File: src/rtl/i2s_tx.sv
// I2S transmitter: one-entry stereo holding buffer feeding a standard I2S
// serializer (MSB first, one delay bit after each word-select change).
module i2s_tx #(
  parameter int unsigned DATA_W    = 16,
  parameter int unsigned SLOT_W    = 32,
  parameter int unsigned SCLK_HALF = 18
) (
  input  logic              clk,
  input  logic              rst,
  input  logic [DATA_W-1:0] s_left,
  input  logic [DATA_W-1:0] s_right,
  input  logic              s_valid,
  output logic              s_ready,
  output logic              i2s_sclk,
  output logic              i2s_lrck,
  output logic              i2s_sdata,
  output logic              frame_start,
  output logic              underrun
);

  localparam int unsigned FrameBits = 2 * SLOT_W;
  localparam int unsigned DivW      = $clog2(SCLK_HALF);
  localparam int unsigned BitW      = $clog2(FrameBits);

  logic [DivW-1:0]   div_cnt_q;
  logic [BitW-1:0]   bit_cnt_q;
  logic              buf_full_q;
  logic [DATA_W-1:0] buf_left_q, buf_right_q;
  logic [DATA_W-1:0] frame_left_q, frame_right_q;
  logic              sclk_q, lrck_q, sdata_q, frame_start_q, underrun_q;

  logic [BitW-1:0]   bit_nxt;
  logic              lrck_nxt, sdata_nxt;
  logic [DATA_W-1:0] word, shifted;
  int unsigned       k;

  assign s_ready     = ~buf_full_q & ~rst;
  assign i2s_sclk    = sclk_q;
  assign i2s_lrck    = lrck_q;
  assign i2s_sdata   = sdata_q;
  assign frame_start = frame_start_q;
  assign underrun    = underrun_q;

  // Frame position and serial bit for the SCLK period that starts at the next falling edge.
  always_comb begin
    bit_nxt   = (bit_cnt_q == BitW'(FrameBits - 1)) ? '0 : bit_cnt_q + 1'b1;
    k         = 32'(bit_nxt);
    lrck_nxt  = (k >= SLOT_W);
    word      = lrck_nxt ? frame_right_q : frame_left_q;
    if (k >= SLOT_W) k = k - SLOT_W;
    shifted   = '0;
    sdata_nxt = 1'b0;
    // Slot position 0 is the I2S delay bit; frame regs only change at position 0.
    if (k >= 1 && k <= DATA_W) begin
      shifted   = word >> (DATA_W - k);
      sdata_nxt = shifted[0];
    end
  end

  // Buffer handshake, SCLK divider, frame sequencing and registered I2S outputs.
  always_ff @(posedge clk) begin
    if (rst) begin
      div_cnt_q     <= '0;
      bit_cnt_q     <= BitW'(FrameBits - 1);
      buf_full_q    <= 1'b0;
      buf_left_q    <= '0;
      buf_right_q   <= '0;
      frame_left_q  <= '0;
      frame_right_q <= '0;
      sclk_q        <= 1'b0;
      lrck_q        <= 1'b0;
      sdata_q       <= 1'b0;
      frame_start_q <= 1'b0;
      underrun_q    <= 1'b0;
    end else begin
      frame_start_q <= 1'b0;
      underrun_q    <= 1'b0;
      if (s_valid && s_ready) begin
        buf_left_q  <= s_left;
        buf_right_q <= s_right;
        buf_full_q  <= 1'b1;
      end
      if (div_cnt_q == DivW'(SCLK_HALF - 1)) begin
        div_cnt_q <= '0;
        sclk_q    <= ~sclk_q;
        if (sclk_q) begin
          bit_cnt_q <= bit_nxt;
          lrck_q    <= lrck_nxt;
          sdata_q   <= sdata_nxt;
          if (bit_nxt == '0) begin
            frame_start_q <= 1'b1;
            // A write cannot coincide with a full buffer, so clearing here is safe.
            if (buf_full_q) begin
              frame_left_q  <= buf_left_q;
              frame_right_q <= buf_right_q;
              buf_full_q    <= 1'b0;
            end else begin
              frame_left_q  <= '0;
              frame_right_q <= '0;
              underrun_q    <= 1'b1;
            end
          end
        end
      end else begin
        div_cnt_q <= div_cnt_q + 1'b1;
      end
    end
  end

endmodule

File: config.mk
export PLATFORM = ihp-sg13g2
export DESIGN_NAME = i2s_tx
export DESIGN_NICKNAME = d
export VERILOG_FILES = /design/src/rtl/i2s_tx.sv
export SDC_FILE = /design/constraint.sdc
export NUM_CORES = 1
export LEC_CHECK = 0
export BUFFER_PORTS_ARGS = -buffer_cell sg13g2_buf_2
export CORE_MARGIN = 20
export CORE_UTILIZATION = 39
export DETAILED_ROUTE_END_ITERATION = 8
export GPL_TIMING_DRIVEN = 0
export HOLD_SLACK_MARGIN = 0.02
export SETUP_SLACK_MARGIN = 0.4
export SYNTH_ARGS = -nofsm -noshare
export SYNTH_HDL_FRONTEND = slang
export SYNTH_SLANG_ARGS = --single-unit
File: constraint.sdc
create_clock -name clk -period 3.4 [get_ports clk]
set_input_delay 0.68 -clock clk [delete_from_list [all_inputs] [get_ports clk]]
set_output_delay 0.68 -clock clk [all_outputs]
set_load 0.005 [all_outputs]
# ---- Word-level counts from Yosys, hierarchy flattened
# Index checks and enable logic that the tools add are counted.
dict set report totals {
  romBits 0
  out_inout_bits 6
  input_bits 35
  register_bits 81
  ramBits 0
  n_memories 0
  latch_bits 0
}
dict set report op_classes {
  div 0
  n_mux 13
  eq_ne 2
  bitwise_logic 6
  multipliers 0
  addsub 4
  magnitude_cmp 3
  reduce_logical 8
  n_shift 1
}
# operator n
set ops {}
lappend ops {{$mux W16} 3}
lappend ops {{$ge A32 B1 Y1 const B} 1}
lappend ops {{$le A32 B5 Y1 const B} 1}
lappend ops {{$mux W32} 1}
lappend ops {{$shr A16 B32 Y1} 1}
lappend ops {{$sub A5 B32 Y32 const A} 1}
lappend ops {{$mux W1} 8}
lappend ops {{$sub A6 B6 Y7 const B} 1}
lappend ops {{$add A6 B1 Y6 const B} 1}
lappend ops {{$eq A6 B6 Y1 const B} 1}
lappend ops {{$ge A6 B6 Y1 const B} 1}
lappend ops {{$logic_not A6 Y1} 1}
lappend ops {{$mux W6} 1}
lappend ops {{$add A5 B1 Y5 const B} 1}
lappend ops {{$eq A5 B5 Y1 const B} 1}
lappend ops {{$not A1 Y1} 5}
lappend ops {{$reduce_or A4 Y1} 1}
lappend ops {{$reduce_and A3 Y1} 1}
lappend ops {{$reduce_or A3 Y1} 1}
lappend ops {{$logic_and A1 B1 Y1} 2}
lappend ops {{$reduce_and A2 Y1} 1}
lappend ops {{$reduce_or A2 Y1} 1}
lappend ops {{$and A1 B1 Y1} 1}

# ---- Longest topological paths before layout
# Gate-level depths: netlist of run 1.
dict set report logic_depth {
  word_depth 8
  mapped_depth 8
  depth_no_buf 5
}

# ---- Least setup slack after synthesis of run 1
# No wires, ideal clock.
dict set report synth_path {
  path_type {input-to-output}
  startpoint {in rst}
  endpoint {out s_ready}
  path_stages 2
  arrival_time_ps 862
  n_path_buf 1
  setup_slack_ps 1858
  path_cell_list {buf_2 nor2_1}
}
dict set report synth_via {
  elab_chain_len 2
}
# element line
set synth_rtl {}
lappend synth_rtl {{start, declared} 9} ;# input logic rst,
lappend synth_rtl {{$not A1 Y1} 37} ;# assign s_ready = ~buf_full_q & ~rst;
lappend synth_rtl {{$and A1 B1 Y1} 37}
lappend synth_rtl {{end, declared} 13} ;# output logic s_ready,
# No other way between the ends.

# ---- Worst setup path after layout of run 1
dict set report layout_path {
  startpoint {reg bit_cnt_q[1]}
  endpoint {reg frame_right_q[13]}
}
dict set report layout_via {
  elab_chain_len 4
  elab_cells_between_ends 5
}
# element line
set layout_rtl {}
lappend layout_rtl {{start, declared} 26} ;# logic [BitW-1:0] bit_cnt_q;
lappend layout_rtl {{start signal, assigned} 64} ;# bit_cnt_q <= BitW'(FrameBits - 1);
lappend layout_rtl {{start signal, assigned} 87} ;# bit_cnt_q <= bit_nxt;
lappend layout_rtl {{$add A6 B1 Y6 or $eq A6 B6 Y1 (tied branches)} 46} ;# bit_nxt = (bit_cnt_q == BitW'(FrameBits - 1)) ? '0 : bit_cnt_q + 1'b1;
lappend layout_rtl {{$mux W6 (*)} 46}
lappend layout_rtl {{$logic_not A6 Y1 (*)} 90} ;# if (bit_nxt == '0) begin
lappend layout_rtl {{$reduce_and A3 Y1 (no source line) (*)} --}
lappend layout_rtl {{end signal, assigned} 95} ;# frame_right_q <= buf_right_q;
lappend layout_rtl {{end, declared} 29} ;# logic [DATA_W-1:0] frame_left_q, frame_right_q;
# Every way passes the cells marked *; elsewhere a longest branch is shown, timed or not.
# A chain may end at the register's enable or synchronous reset.

==> impl_metrics.tcl, run 1 <==
set metrics [dict create \
    status "complete, but fails checks" \
    violations "max-fanout violations" \
    hold_path_class "flip-flop to flip-flop" \
    ys_seq_area_frac 0.5710 \
    ant_nets 0 \
    layout_common_cells "103 x nand2_1, 81 x dfrbpq_1, 81 x tiehi, 49 x buf_1, 45 x buf_2" \
    grt_pass1_wl_mm 20.36 \
    cp_data_required_time_ns 3.61 \
    die_h_um 173.5 \
    ioPinCount 41 \
    cp-start-kind "flip-flop" \
    drcViolationCount 0 \
    worst-path-max-fanout 8 \
    rsz0062_at_grt "no" \
    cts_max_path_buffers 2 \
    yosysUniqueCellTypes 29 \
    fanout_violations 1 \
    hold_ws_ns 0.2915 \
    gp_congestion 0.4950 \
    fin_area_um2 8568 \
    firstDrtPassIters 4 \
    port_buffers 39 \
    dp.cells 537 \
    cts_tree "built" \
    nNetsFinal 591 \
    maxCapViolations 0 \
    core_area_um2 17090 \
    dr_wl_metal3_mm 5.578 \
    die_x_um 173.5 \
    synthCells 389 \
    period_share 0.5931 \
    p_leak_nw 568.3 \
    clkSinkCount 81 \
    critPathMostFrequentCell "buf_1" \
    syn_area_per_cell_um2 17.86 \
    fin_skew_ns 0.002179 \
    grt_overflow 0 \
    mostFrequentLayoutCell "nand2_1" \
    place_ws_ns 1.189 \
    finalMaxSlewViolations 0 \
    crit_arrival_ns 2.22 \
    slowest_delay_ns 0.45 \
    finalSetupTns_ns 0 \
    ys_ff_latch 81 \
    synthFlopType "dfrbpq_1" \
    dp_hpwl_mm 10.30 \
    drive_gt1_frac 0.1230 \
    rows 34 \
    metal4_length_um 236 \
    wl_per_cell_um 22.65 \
    wl_mm 12.89 \
    end_kind "flip-flop" \
    powerDensity_nw_per_um2 238.3 \
    cp_cell_sequence "buf_2 -> buf_1 -> nand2_1 -> nor4_2 -> buf_8 -> buf_1 -> nand3_1 -> a21oi_1" \
    ir_worst_vdd_mv 3.121 \
    dieArea_um2 30100 \
    first_iter_violations 106 \
    worst_pin_slew_ns 0.5088 \
    stdcell_count 569 \
    htreeDepth 4 \
    routed.top_layer "Metal5" \
    setup_violations 0 \
    antenna_found_initial 0 \
    hold_buffers 0 \
    total_power_mw 2.041 \
    cts_resized 0 \
    final_core_util 0.5014 \
    placed_cell_area_um2 8094 \
    clkTransAtPathRegs_ns 0.04 \
    taps 0 \
    n_antenna_cell 0 \
    clock_latency_ns 0.33 \
    syn2layout_area_growth_pct 23.29 \
    worst_path_max_delay_cell "nor4_2" \
    root_buffer "buf_4" \
    slew_headroom 0.7971 \
    grt.total_usage 0.05960 \
    cts_buffers 17 \
    fmax_mhz 495.9 \
    vias 3053 \
    crit_type "flip-flop to flip-flop" \
    grt_max_degree 17 \
    yosysWarnings 1 \
    start_util 0.4067 \
    final_hold_viol_count 0 \
    fin_crit_ns 2.017 \
    syn_area_um2 6949 \
    fin_ws_ns 1.383 \
    vias_per_cell 5.366 \
    post-cts-setup-buffers 0 \
    first_global_vias 3206 \
    wl_metal2_mm 7.024 \
]
==> cell usage after synthesis (4+ instances only) <==
cell type	count	area share
dfrbpq_1	81	0.57
o21ai_1	36	0.047
buf_1	20	0.021
buf_8	6	0.020
nor2_1	11	0.011
a21oi_1	34	0.044
nand4_1	5	0.0078
mux4_1	7	0.038
mux2_1	4	0.010
nand3_1	36	0.047
nand2_1	103	0.11
xnor2_1	4	0.0084
inv_1	4	0.0031
nor3_1	6	0.0078
buf_2	6	0.0078
==> critical path: cells and delay by family (launching register included) <==
family	cells	cell delay, ns
compound gates	1	0.10
flops	1	0.24
simple gates	3	0.77
buf+inv	4	0.77
==> flip-flops by register name, summed over array words and instances (netlist names) <==
signal	cells
i2s_sdata	1
i2s_sclk	1
frame_left_q	16
buf_left_q	16
div_cnt_q	5
buf_full_q	1
underrun	1
frame_right_q	16
frame_start	1
i2s_lrck	1
bit_cnt_q	6
buf_right_q	16
==> kinds of logic after synthesis <==
logic type / share of synthesized area
and+or+nand+nor: 0.2133
DFF: 0.5710
AOI/OAI and AO/OA: 0.09896
buffers and inverters: 0.05222
muxes: 0.04883
xor gates and xnor gates: 0.01462
other: 0.001044
==> area by class of cell <==
cell class                 instances  area (µm²)
sequential                        81        3968
multi-input combinational        271        2611
clock buffer                      17       391.9
tie                               81       587.9
inverter                           4       21.77
timing repair buffer              68       564.3
clock inverter                    15       81.65
fill                            1004        8520
buffer                            32       341.1
==> report_power, final <==
part | switching (mW) | internal [mW]
Sequential | 0.0110 | 1.31
Combinational | 0.0544 | 0.0335
Clock | 0.259 | 0.368
Total | 0.325 | 1.72
==> final timing paths <==
| path | slack [ns] | cells past startpoint | endpoint | start |
|---|---|---|---|---|
| max | 1.38 | 8 | frame_right_q[13] | bit_cnt_q[1] |
| min | 0.29 | 2 | frame_right_q[0] | frame_right_q[0] |
| max reg2reg | 1.38 | 8 | frame_right_q[13] | bit_cnt_q[1] |
| min reg2reg | 0.29 | 2 | frame_right_q[0] | frame_right_q[0] |
==> routing by layer <==
| metal | vias to the layer above | track usage |
|---|---|---|
| Metal4 | 2 | 0.0002985 |
| Metal3 | 45 | 0.09533 |
| Metal1 | 1668 | - |
| Metal2 | 1338 | 0.1479 |
| Metal5 | - | 0.0008102 |
No activity file was read; power rests on OpenSTA's default activity.
==> run 2: changes to the inputs <==
clock period = 2.1 ns   (was 3.4 ns; I/O delays follow)
==> run 2 against run 1 <==
  * Largest power group unchanged
  * Non-clock buffer count rose by 4
  * Sequential power rose by 62%
  * Clock power rose by 61%
  * Critical endpoint unchanged
  * Routed wire length rose by 0.95%
  * Largest cell class unchanged
  * The run still ends with max-fanout violations unresolved
  * Fmax rose by 28%
  * Sequential share of layout area fell by 0.36 points
  * Global-route usage barely moved
  * First-iteration DRC count rose by 3.8%
==> impl_metrics.tcl, run 2 (synthesized netlist as in run 1, its figures left out) <==
set metrics [dict create \
    period_share 0.7489 \
    ir_worst_vdd_mv 3.341 \
    worst_path_max_delay_cell "buf_1" \
    core_area_um2 17090 \
    nNetsFinal 595 \
    ant_nets 0 \
    r2r_cells 9 \
    fin_area_um2 8635 \
    fin_skew_ns 0.002269 \
    dr_wl_metal3_mm 5.557 \
    root_buffer "buf_4" \
    final_hold_viol_count 0 \
    slowest_delay_ns 0.23 \
    vias_per_cell 5.337 \
    clkTransAtPathRegs_ns 0.03 \
    antenna_found_initial 0 \
    crit_cells 9 \
    worst-path-max-fanout 8 \
    first_iter_violations 110 \
    crit_type "flip-flop to flip-flop" \
    critPathBufInv 5 \
    dieArea_um2 30100 \
    layout_common_cells "103 x nand2_1, 81 x dfrbpq_1, 81 x tiehi, 48 x buf_1, 47 x buf_2" \
    finalMaxSlewViolations 0 \
    grt_max_degree 17 \
    hold_buffers 0 \
    status "complete, but fails checks" \
    rsz0062_at_grt "no" \
    drive_gt1_frac 0.1326 \
    rows 34 \
    multiInputGateArea_um2 2615 \
    hold_path_class "input pin to flip-flop" \
    wl_mm 13.01 \
    drcViolationCount 0 \
    clkSinkCount 81 \
    setup_violations 0 \
    htreeDepth 4 \
    stdcell_count 573 \
    wl_metal2_mm 7.080 \
    grt_overflow 0 \
    fillers 1005 \
    fmax_mhz 635.9 \
    end_kind "flip-flop" \
    critPathTopFamily "buffers and inverters" \
    p_leak_nw 564.9 \
    port_buffers 39 \
    finalSetupTns_ns 0 \
    cts_max_path_buffers 2 \
    cts_buffers 17 \
    grt.total_usage 0.05989 \
    die_h_um 173.5 \
    ioPinCount 41 \
    die_x_um 173.5 \
    metal4_length_um 310 \
    routed.top_layer "Metal5" \
    taps 0 \
    hold_depth 3 \
    dp_hpwl_mm 10.30 \
    dp.cells 537 \
    maxCapViolations 0 \
    wl_per_cell_um 22.71 \
    clock_latency_ns 0.33 \
    cts_tree "built" \
    fin_crit_ns 1.573 \
    fanout_violations 1 \
    start_util 0.4067 \
    crit_arrival_ns 1.78 \
    first_global_vias 3215 \
    grt_pass1_wl_mm 20.46 \
    powerDensity_nw_per_um2 382.3 \
    seq_area_um2 3968 \
    mostFrequentLayoutCell "nand2_1" \
    n_antenna_cell 0 \
    syn2layout_area_growth_pct 24.26 \
    violations "max-fanout violations" \
    vias 3058 \
    cp_data_required_time_ns 2.30 \
    cp-start-kind "flip-flop" \
    firstDrtPassIters 4 \
    gp_congestion 0.4950 \
    placed_cell_area_um2 8094 \
    slew_headroom 0.8876 \
    worst_pin_slew_ns 0.2819 \
    cp_cell_sequence "buf_2 -> buf_1 -> nand3_1 -> nor4_2 -> buf_8 -> buf_8 -> buf_1 -> nand3_1 -> a21oi_1" \
]
==> run 2: cell types whose count changed in the layout (fill, tap and decap cells not counted) <==
cell / previous run / this run
buf_2: 45 / 47
buf_4: 1 / 3
buf_1: 49 / 48
buf_8: 22 / 23
nor2_1: 11 / 10
nor2_2: 0 / 1
==> run 2: where the power goes <==
part | switching, mW | internal [mW] | total [mW]
Combinational | 0.0878 | 0.0546 | 0.142
Clock | 0.416 | 0.595 | 1.01
Sequential | 0.0177 | 2.13 | 2.15
==> run 2: what timing repair did <==
item                                    CTS  global route
endpoints found under the setup margin   33            48
setup buffers                             2             2
gates resized for setup                   1             4
pin swaps                                 1             1
==> run 2: worst reg2reg max path: stages, from the launching register on <==
cell,delay [ns]
dfrbpq_1,0.17
buf_2,0.08
buf_1,0.23
nand3_1,0.19
nor4_2,0.18
buf_8,0.13
buf_8,0.07
buf_1,0.16
nand3_1,0.14
a21oi_1,0.10
==> run 2: final timing paths <==
kind / from / to / slack [ns]
setup reg to reg: bit_cnt_q[2] / frame_right_q[13] / 0.53
setup / recovery: bit_cnt_q[2] / frame_right_q[13] / 0.53
hold / removal: s_right[11] / buf_right_q[11] / 0.25
hold reg to reg: frame_right_q[0] / frame_right_q[0] / 0.29
==> run 2: per-stage QoR <==
step / setup slack, ns / total power [mW] / hold slack [ns] / utilization
final: 0.5274 / 3.301 / 0.2454 / 0.5053
after global routing: 0.4007 / 3.407 / 0.2175 / 0.5053
after CTS: 0.4041 / 3.326 / 0.2294 / 0.5033
after detailed placement: 0.09757 / 2.310 / 0.2855 / 0.4737
after global placement: 0.3772 / 2.294 / 0.2818 / 0.4614
after floorplan: 0.7088 / 2.246 / 0.2704 / -
==> run 2: cell type report <==
class	count	share of cell area
multi-input combinational	271	0.3028
sequential	81	0.4595
timing repair buffer	72	0.07249
buffer	32	0.03971
clock inverter	15	0.009456
tie	81	0.06808
clock buffer	17	0.04539
inverter	4	0.002522
==> run 2: metal layers <==
layer,vias up,GRT usage
Metal5,-,0.0008102
Metal3,59,0.09556
Metal4,4,0.0002985
Metal2,1319,0.1489
Metal1,1676,-
==> run 3: changes to the inputs <==
ABC_AREA = 1   (was not set)
clock period = 1.5 ns   (was 2.1 ns; I/O delays follow)
==> run 3 against run 2 <==
  * The run still ends with max-fanout violations unresolved
  * First-iteration DRC count up 25%
  * Synthesized area up 0.29%
  * Hold slack worse by 0.11 ns
  * Fmax up 24%
  * Highest routed layer is now Metal4
  * Final cell count up 16%
  * Largest power group unchanged
  * Critical path type unchanged
==> impl_metrics.tcl, run 3 <==
set metrics [dict create \
    vias_per_cell 5.282 \
    synthCells 448 \
    synth-simple-area-share 0.2325 \
    synthMuxAreaShare 0 \
    endpoint "buf_full_q" \
    synth_area_leaders "dfrbpq_1 57%, nand3_1 10%, o21ai_1 9.9%" \
    synth_comb_area_leader "simple AND/OR/NAND/NOR gates" \
    cts_max_path_buffers 2 \
    mostFrequentLayoutCell "tiehi" \
    cts_tree "built" \
    rsz0062_at_grt "yes" \
    crit_path_start "bit_cnt_q[1]" \
    post-synth-top-count-cell "dfrbpq_1" \
    first_global_vias 3554 \
    fillers 962 \
    grt_max_degree 17 \
    crit_arrival_ns 1.48 \
    taps 0 \
    yosysUniqueCellTypes 21 \
    wl_per_cell_um 21.33 \
    die_h_um 173.7 \
    fin_area_um2 9379 \
    ant_nets 0 \
    clock_latency_ns 0.34 \
    nNetsFinal 685 \
    dr_wl_metal3_mm 5.885 \
    fin_skew_ns 0.007984 \
    syn_area_per_cell_um2 15.56 \
    grt.total_usage 0.06526 \
    port_buffers 39 \
    root_buffer "buf_4" \
    dp_hpwl_mm 10.54 \
    worst_pin_slew_ns 0.2009 \
    cp-start-kind "flip-flop" \
    r2r_cells 12 \
    synthXorXnorAreaFrac 0.002083 \
    yosys.area.top_type_share 0.5694 \
    rows 34 \
    synth_top_cell_by_area "dfrbpq_1" \
    slew_headroom 0.9199 \
    start_util 0.4064 \
    grt_pass1_wl_mm 22.52 \
    clkSinkCount 81 \
    metal4_length_um 462 \
    finalMaxSlewViolations 0 \
    die_x_um 173.7 \
    synth-compound-area-share 0.1151 \
    cts_buffers 17 \
    wl_metal2_mm 7.794 \
    fin_crit_ns 1.265 \
    status "complete, but fails checks" \
    rrSetupSlack_ns 0.24 \
    ys_seq_area_frac 0.5694 \
    timing.rr.end "buf_full_q" \
    violations "max-fanout violations" \
    gp_congestion 0.5105 \
    grt_overflow 0 \
    clkTransAtPathRegs_ns 0.03 \
    stdcell_count 663 \
    first_iter_violations 138 \
    firstDrtPassIters 4 \
    ioPinCount 41 \
    vias 3502 \
    core_area_um2 17150 \
    drive_gt1_frac 0.1795 \
    dp.cells 594 \
    netlist_top_cells_count "81 x dfrbpq_1, 80 x nand3_1, 76 x o21ai_1" \
    period_share 0.8432 \
    ir_worst_vdd_mv 4.815 \
    final_hold_viol_count 0 \
    n_antenna_cell 0 \
    p_leak_nw 535.6 \
    drcViolationCount 0 \
    crit_type "flip-flop to flip-flop" \
    worst-path-max-fanout 5 \
    wl_mm 14.14 \
    layout_common_cells "81 x tiehi, 80 x nand3_1, 76 x o21ai_1, 74 x dfrbpq_1" \
    fmax_mhz 790.7 \
    end_kind "flip-flop" \
    maxCapViolations 0 \
    powerDensity_nw_per_um2 498.7 \
    hold_ws_ns 0.1333 \
    timing.rr.start "bit_cnt_q[1]" \
    ys_ff_latch 81 \
    hold_path_class "input pin to flip-flop" \
    syn_area_um2 6969 \
    yosysWarnings 1 \
    htreeDepth 4 \
    fanout_violations 1 \
    cp_data_required_time_ns 1.72 \
    antenna_found_initial 0 \
    synthFlopType "dfrbpq_1" \
    setup_violations 0 \
    dieArea_um2 30160 \
    placed_cell_area_um2 8103 \
    syn2layout_area_growth_pct 34.57 \
]
-- run 3: changes by cell type after synthesis, moves of 11 or more --
cell     before  now
nand2_1     103   66
a21oi_1      34   11
o21ai_1      36   76
inv_1         4   50
nand3_1      36   80
nor2_1       11   22
-- run 3: kinds of logic after synthesis --
| family | Yosys count |
|---|---|
| and+or+nand+nor | 195 |
| DFF | 81 |
| AOI/OAI and AO/OA | 88 |
| buffers and inverters | 82 |
| other | 1 |
| xor gates and xnor gates | 1 |
-- run 3: how the worst min path moves through the flow --
stage	from	end	slack (ns)	depth (start not counted)
2_1_floorplan	div_cnt_q[0]	div_cnt_q[0]	0.26	1
3_5_place_dp	div_cnt_q[0]	div_cnt_q[0]	0.29	1
6_report	s_left[0]	buf_left_q[0]	0.13	3
3_3_place_gp	div_cnt_q[0]	div_cnt_q[0]	0.28	1
4_1_cts	s_left[0]	buf_left_q[0]	0.12	3
5_1_grt	s_left[7]	buf_left_q[7]	0.1	3
-- run 3: per-stage QoR --
stage	TNS, ns	setup slack (ns)	util	power [mW]
floorplan	0	0.3982	-	3.148
global placement	0	0.01543	0.4611	3.218
detailed placement	-3.520	-0.1339	0.4725	3.240
CTS	0	0.2842	0.5289	4.685
global route	0	0.1536	0.5469	4.825
finish	0	0.2352	0.5469	4.678
-- run 3: what timing repair did --
item,4_1_cts,5_1_grt
resized for setup,56,35
pin swaps,9,17
setup buffers,27,10
hold buffers,0,0
setup endpoints to repair,74,64
-- run 3: critical path: stages, from the launching register on --
cell and delay [ns]:
dfrbpq_2 0.23, nand2_2 0.09, nor2b_2 0.08, nand3_1 0.12
nor2_2 0.09, buf_1 0.08, buf_1 0.07, buf_1 0.07
buf_1 0.07, buf_1 0.06, buf_1 0.07, buf_1 0.07
o21ai_1 0.05
-- run 3: metal layers --
layer | GRT usage | vias up | share of wire
Metal4 | 0.002686 | 0 | 0.033
Metal5 | 0 | - | 0
Metal2 | 0.1646 | 1547 | 0.55
Metal3 | 0.1013 | 77 | 0.42
Metal1 | - | 1878 | -
-- run 3: cell type report --
cell class              instances  area [µm²]  area share
clock buffers                  17       391.9     0.04179
multi-input cells             284        2473      0.2637
tie cells                      81       587.9     0.06268
inverters                      53       304.8     0.03250
clock inverters                15       81.65    0.008706
flip-flops and latches         81        3981      0.4245
repair buffers                103        1174      0.1252
plain buffers                  29       384.7     0.04101
-- run 3: where the power goes --
group	internal (mW)	switching [mW]
clock	0.834	0.593
sequential	2.99	0.0253
combinational	0.0989	0.138
